[config.mk]
export PLATFORM = asap7
export DESIGN_NAME = axil_master_port
export DESIGN_NICKNAME = d
export VERILOG_FILES = /design/src/rtl/axil_master_port.sv
export SDC_FILE = /design/constraint.sdc
export NUM_CORES = 1
export LEC_CHECK = 0
export BUFFER_PORTS_ARGS = -buffer_cell BUFx2_ASAP7_75t_R
export CAP_MARGIN = 25
export CORE_MARGIN = 1
export CORE_UTILIZATION = 52
export CORNER = TC
export CTS_CLUSTER_SIZE = 28
export DETAILED_ROUTE_END_ITERATION = 10
export HOLD_SLACK_MARGIN = 10.0
export PLACE_DENSITY_LB_ADDON = 0.25
export SYNTH_ARGS = -nofsm -noshare
export SYNTH_HDL_FRONTEND = slang
export SYNTH_SLANG_ARGS = --single-unit
[constraint.sdc]
# times in ps, capacitances in fF
create_clock -name clk -period 457 [get_ports clk]
set_clock_uncertainty 20 [all_clocks]
set_input_delay 22.85 -clock clk [delete_from_list [all_inputs] [get_ports clk]]
set_output_delay 22.85 -clock clk [all_outputs]
set_load 0.5 [all_outputs]
[src/rtl/axil_master_port.sv]
// rtl/axil_master_port.sv - single-outstanding AXI4-Lite master driven by a simple command/response port
//
// Purpose:
//   Turns one user command (read or write) into one AXI4-Lite transaction and
//   returns a single completion carrying the read data and the slave's response
//   code. Only one transaction is in flight at a time.
//
// Ports:
//   clk, rst                       clock (rising edge) and synchronous active-high reset
//   cmd_valid/cmd_ready            command handshake; cmd_write selects write (1) / read (0)
//   cmd_addr, cmd_wdata            target byte address and write data
//   rsp_valid/rsp_ready            completion handshake
//   rsp_data, rsp_resp             read data (0 for writes) and captured BRESP/RRESP
//   m_axil_aw*/w*/b*               AXI4-Lite write address, write data and write response channels
//   m_axil_ar*/r*                  AXI4-Lite read address and read data channels
module axil_master_port #(
   parameter int DATA_WIDTH = 32,
   parameter int ADDR_WIDTH = 5,
   localparam int STRB_WIDTH = DATA_WIDTH / 8
) (
   input  logic                  clk,
   input  logic                  rst,
   input  logic                  cmd_valid,
   output logic                  cmd_ready,
   input  logic                  cmd_write,
   input  logic [ADDR_WIDTH-1:0] cmd_addr,
   input  logic [DATA_WIDTH-1:0] cmd_wdata,
   output logic                  rsp_valid,
   input  logic                  rsp_ready,
   output logic [DATA_WIDTH-1:0] rsp_data,
   output logic [1:0]            rsp_resp,
   output logic [ADDR_WIDTH-1:0] m_axil_awaddr,
   output logic                  m_axil_awvalid,
   input  logic                  m_axil_awready,
   output logic [DATA_WIDTH-1:0] m_axil_wdata,
   output logic [STRB_WIDTH-1:0] m_axil_wstrb,
   output logic                  m_axil_wvalid,
   input  logic                  m_axil_wready,
   input  logic [1:0]            m_axil_bresp,
   input  logic                  m_axil_bvalid,
   output logic                  m_axil_bready,
   output logic [ADDR_WIDTH-1:0] m_axil_araddr,
   output logic                  m_axil_arvalid,
   input  logic                  m_axil_arready,
   input  logic [DATA_WIDTH-1:0] m_axil_rdata,
   input  logic [1:0]            m_axil_rresp,
   input  logic                  m_axil_rvalid,
   output logic                  m_axil_rready
);

   typedef enum logic [2:0] {
      IDLE    = 3'd0,
      WR_REQ  = 3'd1,
      WR_RESP = 3'd2,
      RD_REQ  = 3'd3,
      RD_DATA = 3'd4,
      RSP     = 3'd5
   } state_t;

   state_t                state;
   state_t                state_next;
   logic [ADDR_WIDTH-1:0] addr_q;
   logic [DATA_WIDTH-1:0] wdata_q;
   logic                  aw_done;
   logic                  w_done;
   logic [DATA_WIDTH-1:0] rsp_data_q;
   logic [1:0]            rsp_resp_q;

   // State register
   always_ff @(posedge clk) begin
      if (rst) begin
         state <= IDLE;
      end else begin
         state <= state_next;
      end
   end

   // Next-state logic. WR_REQ exits on the registered done flags, so the
   // AW and W handshakes may finish in any order, or in the same cycle.
   always_comb begin
      state_next = state;
      case (state)
         IDLE:    if (cmd_valid) state_next = cmd_write ? WR_REQ : RD_REQ;
         WR_REQ:  if (aw_done && w_done) state_next = WR_RESP;
         WR_RESP: if (m_axil_bvalid) state_next = RSP;
         RD_REQ:  if (m_axil_arready) state_next = RD_DATA;
         RD_DATA: if (m_axil_rvalid) state_next = RSP;
         RSP:     if (rsp_ready) state_next = IDLE;
         default: state_next = IDLE;
      endcase
   end

   // Output logic. Everything is forced quiet while rst is high, including
   // the first reset cycle before the state register has returned to IDLE.
   always_comb begin
      cmd_ready      = 1'b0;
      m_axil_awvalid = 1'b0;
      m_axil_wvalid  = 1'b0;
      m_axil_bready  = 1'b0;
      m_axil_arvalid = 1'b0;
      m_axil_rready  = 1'b0;
      rsp_valid      = 1'b0;
      rsp_data       = rsp_data_q;
      rsp_resp       = rsp_resp_q;
      if (rst) begin
         rsp_data = '0;
         rsp_resp = 2'b00;
      end else begin
         case (state)
            IDLE:    cmd_ready = 1'b1;
            WR_REQ: begin
               m_axil_awvalid = !aw_done;
               m_axil_wvalid  = !w_done;
            end
            WR_RESP: m_axil_bready  = 1'b1;
            RD_REQ:  m_axil_arvalid = 1'b1;
            RD_DATA: m_axil_rready  = 1'b1;
            RSP:     rsp_valid      = 1'b1;
            default: cmd_ready      = 1'b0;
         endcase
      end
   end

   assign m_axil_awaddr = addr_q;
   assign m_axil_araddr = addr_q;
   assign m_axil_wdata  = wdata_q;
   assign m_axil_wstrb  = {STRB_WIDTH{1'b1}};

   // Command capture, per-channel handshake tracking and response capture
   always_ff @(posedge clk) begin
      if (rst) begin
         addr_q     <= '0;
         wdata_q    <= '0;
         aw_done    <= 1'b0;
         w_done     <= 1'b0;
         rsp_data_q <= '0;
         rsp_resp_q <= 2'b00;
      end else begin
         if (state == IDLE && cmd_valid) begin
            addr_q  <= cmd_addr;
            wdata_q <= cmd_wdata;
            aw_done <= 1'b0;
            w_done  <= 1'b0;
         end
         if (state == WR_REQ) begin
            if (m_axil_awvalid && m_axil_awready) aw_done <= 1'b1;
            if (m_axil_wvalid && m_axil_wready) w_done <= 1'b1;
         end
         if (state == WR_RESP && m_axil_bvalid) begin
            rsp_data_q <= '0;
            rsp_resp_q <= m_axil_bresp;
         end
         if (state == RD_DATA && m_axil_rvalid) begin
            rsp_data_q <= m_axil_rdata;
            rsp_resp_q <= m_axil_rresp;
         end
      end
   end

endmodule

[Word-level counts from Yosys, hierarchy flattened]
Index checks and enable logic that the tools add are counted.
Storage, ports and cells
  memories: 0
  register bits: 76
  output and inout port bits: 87
  latch bits: 0
  RAM bits: 0
  logic and storage cells: 63
  ROM bits: 0
Operators by class
  multipliers: 0
  add/subtract/negate cells: 0
  shift-type cells: 0
  multiplexer cells: 34
  bitwise logic cells: 0
  equality and inequality tests: 11
  reduce and logical (&&, ||, !) cells: 11
  div/mod/pow operators: 0
  $lt $le $gt $ge: 0
Operators by type and width (count)
  2-to-1 mux 32 bit: 3
  2-to-1 mux 1 bit: 20
  2-to-1 mux 3 bit: 6
  one-hot mux 3 bit (6 select lines): 1
  != test 2 bit, second input constant: 6
  2-to-1 mux 2 bit: 4
  == test 3 x 2 -> 1 bit, second input constant: 2
  == test 3 bit, second input constant: 2
  logical AND 1 bit: 6
  AND reduction 6 bit: 1
  == test 3 x 1 -> 1 bit, second input constant: 1
  zero test 3 bit: 1
  zero test 1 bit: 2
  nonzero test 2 bit: 1

[Depth between registers and ports, before layout]
Gate-level depths: netlist (run 1).
  depth in word-level cells: 6
  depth in mapped cells: 7

[Worst setup path after synthesis (run 1)]
Ideal clock, no wire load.
  kind: reg2reg
  from: register state[1]
  to: register state[0]
  clock period less this slack: 252.2 ps
  data arrival time: 214.4 ps
  data required time: 419.2 ps
  stages on the path, launching flop included: 6
  path slack: 204.8 ps
  cells stage by stage: DFFHQNx1 > BUFx4f > OA211x2 > AOI211x1 > OA211x2 > OA21x2
On the way
  word-level cells in the longest chain between the ends: 3
RTL lines
  from (decl): RTL line 60  | state_t state;
  from (signal assigned): RTL line 74  | state <= state_next;
  == test 3 x 1 -> 1 bit (tied with other cells): RTL line 82  | case (state)
  != test 2 bit (no source line)
  AND reduction 6 bit (no source line)
Parallel ways exist; a longest one is shown, timed or not.
A chain may end at the register's enable or synchronous reset.

[Worst setup path after layout (run 1)]
  from: register state[1]
  to: register rsp_resp_q[1]
On the way
  word-level cells in the longest chain between the ends: 3
RTL lines
  == test 3 bit / == test 3 x 2 -> 1 bit (equally long branches): RTL line 153, 149
  logical AND 1 bit, on equally long branches: RTL line 153, 149
  2-to-1 mux 2 bit / nonzero test 2 bit (equally long branches)
  to (signal assigned): RTL line 151  | rsp_resp_q <= m_axil_bresp;
  to (signal assigned): RTL line 155  | rsp_resp_q <= m_axil_rresp;
  to (decl): RTL line 67  | logic [1:0] rsp_resp_q;
Parallel ways exist; a longest one is shown, timed or not.

==> reports/metrics.yaml, run 1 <==
synthFlopType: "DFFHQNx1"
synth_common_cells: "76 x DFFHQNx1, 46 x INVx1, 43 x OA211x2, 41 x NAND2x1, 38 x NOR2x1"
crit_path_max_fanout: 36
m2_length_um: 456
path_clk_slew_ps: 40
drive_gt1_frac: 0.6552
power.density_nw_per_um2: 10090
cts_made_buffers: 9
crit_arrival_ps: 419
synth_cells: 351
clock-root-buffer: "BUFx2"
whs_ps: 10.58
wl_m3_um: 854
clk_latency_ps: 65
setup_viol: 0
dp.cells: 554
yosysTopAreaCell: "DFFHQNx1"
cts_setup_buffers: 0
ff2ff_setup_slack_ps: 70
gp_congestion: 0.5480
rows: 34
drt.antenna.violating_nets: 0
reg2reg_depth: 6
area_growth_pct: 67.00
port_buffers: 165
ir_drop_mv: 4.405
synthArstFlopShare: 0
wl_per_cell_um: 1.959
dr_total_vias: 5211
gr-total-overflow: 0
cts_buffer_depth: 2
fin_ws_ps: 70.22
place_hpwl_um: 753.7
r2r_start: "state[1]"
holdPathStages: 4
stdcell_count: 825
fin_nets: 835
pre_cts_slack_ps: 100.1
core_um2: 86.75
ys_warn_count: 1
io_pins: 170
post-synth-top-area-fraction: 0.4732
nFillCells: 298
placed_area_um2: 58.06
wirelength_mm: 1.616
crit_required_ps: 489
slew_viol_final: 0
clock_sink_count: 76
synth-seq-cells: 76
grt_pass1_wl_mm: 1.924
period_share: 0.8463
grt_util_all_layers: 0.1107
power_mw: 0.7894
wl_m4_um: 173
start_util: 0.5398
cp-startpoint: "state[1]"
die_area_um2: 132.0
cp-start-kind: "flip-flop"
synth_area_um2: 46.83
whs_endpoint: "state[0]"
multi_input_area_um2: 19.07
postLayoutCoreUtil: 0.9015
dr.pass1.iters: 4
hp-start: "rst"
hp-class: "input pin to flip-flop"
worstMarginPinSlew_ps: 221.5
htreeDepth: 3
insertedDiodeCount: 0
grt_setup_unrepaired: "no"
synthTopCellsByArea: "DFFHQNx1 47%, OA211x2 11%, AO32x1 8.0%"
syn_area_per_cell_um2: 0.1334
yosysSeqAreaShare: 0.4732
timing.fmax_ghz: 2.585
drt_iter0_markers: 130
register_area_um2: 22.16
grt_max_degree: 47
yosys.cell_types.count: 23
cp-end-kind: "flip-flop"
critical_path_class: "flip-flop to flip-flop"
p_leak_nw: 72.30
rr_endpoint: "rsp_resp_q[1]"
drv_cap: 0
final_area_um2: 78.21
maxSlewHeadroom: 0.3079
status: "finished clean"
hold_viol: 0
synth_most_common_cell: "DFFHQNx1"
post-route-min-period_ps: 386.8
die_w_um: 11.49
cts_tree: "done"
drc: 0
tns_ps: 0
die_y_um: 11.49
grt_pass1_vias: 4238
vias_per_cell: 6.316
worst max-delay path, stage by stage, from the launching register on:
cell,delay (ps)
DFFHQNx1,104
INVx1,36
OR3x1,35
AO21x1,90
NAND2x1,33
OA211x2,32
BUFx2,20
cells by family (layout without fill, tap and decap cells):
group,Yosys count,in the layout,share of synthesized area
flops,76,76,0.4732
other cells,1,4,0.0009340
simple gates,103,103,0.1952
buf+inv,85,488,0.1186
compound gates,86,86,0.2120
how the worst max path moves through the flow:
stage | slack (ps) | end | cells past startpoint
floorplan | 205 | state[0] | 5
global placement | 107 | rsp_resp_q[0] | 5
detailed placement | 100 | rsp_resp_q[0] | 5
CTS | 83 | rsp_data_q[19] | 5
global route | 60 | rsp_resp_q[1] | 6
finish | 70 | rsp_resp_q[1] | 6
cell usage in the layout, fill, tap and decap left out:
cell,synthesis,final
BUFx2,22,430
DFFHQNx1,76,76
INVx1,46,46
OA211x2,43,43
NAND2x1,41,41
NOR2x1,38,38
AO32x1,32,32
AND3x1,7,7
AND2x2,7,7
AO21x1,6,6
INVx3,1,5
OR3x1,4,4
TIEHIx1,1,4
AND4x1,3,3
BUFx3,8,3
OR4x1,2,2
OA21x2,2,2
AOI211x1,2,2
BUFx6f,3,2
AND2x4,1,1
AO21x2,1,1
BUFx24,0,1
INVx5,0,1
cell type report:
class                      count  share of cell area
tie                            4            0.002237
sequential                    76              0.2834
multi-input combinational    189              0.2438
timing repair buffer         425              0.3986
inverter                      47             0.02666
clock inverter                 5            0.005034
clock buffer                  11             0.01491
tap                           68             0.02535
state kept, by name (all words and copies together) (netlist names):
signal / count
aw_done: 1
m_axil_araddr: 5
rsp_resp_q: 2
state: 3
rsp_data_q: 32
w_done: 1
m_axil_wdata: 32
power by group:
part           leakage, nW  switching (mW)  internal [mW]
sequential            17.0          0.0440          0.282
clock                 1.83          0.0747         0.0486
combinational         53.5           0.148          0.192
total                 72.3           0.267          0.522
per-layer routing:
layer,vias up,global-route usage,share of wire
M7,-,0,0
M6,0,0,0
M5,0,0.07369,0.082
M4,133,0.03877,0.11
M3,476,0.2140,0.53
M2,2618,0.2206,0.28
M1,1984,-,-
timing repair:
item | 4_1_cts | 5_1_grt
hold buffers | 117 | 138
resized for setup | 0 | 0
hold endpoints to repair | 76 | 76
Power figures use the tool's default switching activity.
==> run 2: changes to the inputs <==
- CORE_UTILIZATION: 52 -> 48
- clock period: 457 -> 390 ps (I/O delays scaled with it)
==> reports/metrics.yaml, run 2 (synthesis gave the netlist of run 1 again) <==
status: "finished clean"
placed_area_um2: 58.29
die_area_um2: 141.1
grt_util_all_layers: 0.1013
cp-startpoint: "state[1]"
drt_iter0_markers: 108
worstMarginPinSlew_ps: 155.2
crit_arrival_ps: 377
port_buffers: 165
cts_buffer_depth: 2
hp-start: "cmd_wdata[31]"
critical_path_class: "flip-flop to flip-flop"
power_frac_clock: 0.148
htreeDepth: 3
grt_pass1_wl_mm: 1.846
setup_viol: 0
ff2ff_setup_slack_ps: 43
drc: 0
hp-class: "input pin to flip-flop"
place_hpwl_um: 752.7
area_growth_pct: 67.47
cts_tree: "done"
p_leak_nw: 72.47
crit_path_max_fanout: 76
fin_nets: 838
internal-power_mw: 0.6193
gr-total-overflow: 0
cp-start-kind: "flip-flop"
power.density_nw_per_um2: 11640
reg2reg_depth: 7
layout_commonest_cell: "BUFx2"
switching_power_mw: 0.2935
grt_pass1_vias: 4175
io_pins: 170
start_util: 0.4902
clk_latency_ps: 63
wl_per_cell_um: 1.755
dr.pass1.iters: 4
switching_share: 0.3215
drive_gt1_frac: 0.6566
slew_viol_final: 0
post-route-min-period_ps: 346.6
cts_made_buffers: 9
holdPathStages: 5
p_seq_frac: 0.409
timing.fmax_ghz: 2.885
whs_endpoint: "m_axil_wdata[31]"
crit_required_ps: 420
cts_setup_buffers: 0
drv_cap: 0
die_y_um: 11.88
r2r_start: "state[1]"
die_w_um: 11.88
final_area_um2: 78.43
tns_ps: 0
dr_total_vias: 4943
clock_sink_count: 76
grt_max_degree: 77
drt.antenna.violating_nets: 0
period_share: 0.8888
mostFrequentLayoutCells: "434 x BUFx2, 76 x DFFHQNx1, 46 x INVx1, 43 x OA211x2, 41 x NAND2x1"
hold_viol: 0
grt_setup_unrepaired: "no"
rows: 36
gp_congestion: 0.5185
path_clk_slew_ps: 36
cp-end-kind: "flip-flop"
rr_endpoint: "m_axil_wdata[19]"
comb_power_share: 0.442
insertedDiodeCount: 0
vias_per_cell: 5.941
clock-root-buffer: "BUFx2"
core_um2: 95.53
wirelength_mm: 1.460
ir_drop_mv: 5.451
maxSlewHeadroom: 0.5151
[run 2: worst max path at each step]
stage	to	slack (ps)	cells past startpoint
after global routing	m_axil_rready	40	3
after global placement	m_axil_araddr[1]	89	6
after floorplan	state[0]	138	5
after CTS	m_axil_rready	53	3
after detailed placement	m_axil_wdata[26]	85	6
final	m_axil_wdata[19]	43	7
[run 2: metal layers]
| layer | up-vias | track usage | wire (um) |
|---|---|---|---|
| M6 | 2 | 0 | 0 |
| M7 | - | 0 | 0 |
| M3 | 377 | 0.2010 | 768 |
| M1 | 1990 | - | - |
| M2 | 2464 | 0.2030 | 435 |
| M4 | 108 | 0.04711 | 146 |
| M5 | 2 | 0.04699 | 109 |
[run 2: cell type report]
cell class	count	area (um^2)
flip-flops and latches	76	22.16
tie cells	4	0.1750
multi-input cells	189	19.07
inverters	47	2.085
fillers	388	17.10
clock buffers	16	1.473
well taps	72	2.100
repair buffers	428	31.36
[run 2: timing repair]
action                    in CTS  in global routing
hold buffers                 117                139
gates resized for setup        0                  0
hold endpoints to repair      76                 76
[run 2: through the flow]
stage | hold slack (ps) | std cells | utilization | worst slack, ps | power [mW]
after floorplan | 9.908 | 354 | - | 137.8 | 0.6331
after global placement | 27.39 | 560 | 0.6102 | 88.64 | 0.6910
after detailed placement | 27.69 | 560 | 0.6102 | 84.79 | 0.6946
after CTS | -39.79 | 693 | 0.7149 | 53.30 | 0.8487
after global routing | 8.256 | 832 | 0.8210 | 40.39 | 0.9416
final | 12.95 | 832 | 0.8210 | 43.37 | 0.9129
[run 2: power by group through the flow]
stage	Combinational (mW)	Clock [mW]	Sequential, mW
4_1_cts	0.343	0.134	0.372
5_1_grt	0.423	0.142	0.377
3_5_place_dp	0.312	0	0.383
2_1_floorplan	0.257	0	0.376
3_3_place_gp	0.308	0	0.383
6_report	0.404	0.135	0.374
[run 2: worst max-delay path: stages, from the launching register on]
cell	delay, ps
DFFHQNx1	82
BUFx3	36
NAND2x1	13
OR3x1	32
BUFx6f	42
NAND2x1	29
OA211x2	31
BUFx2	19
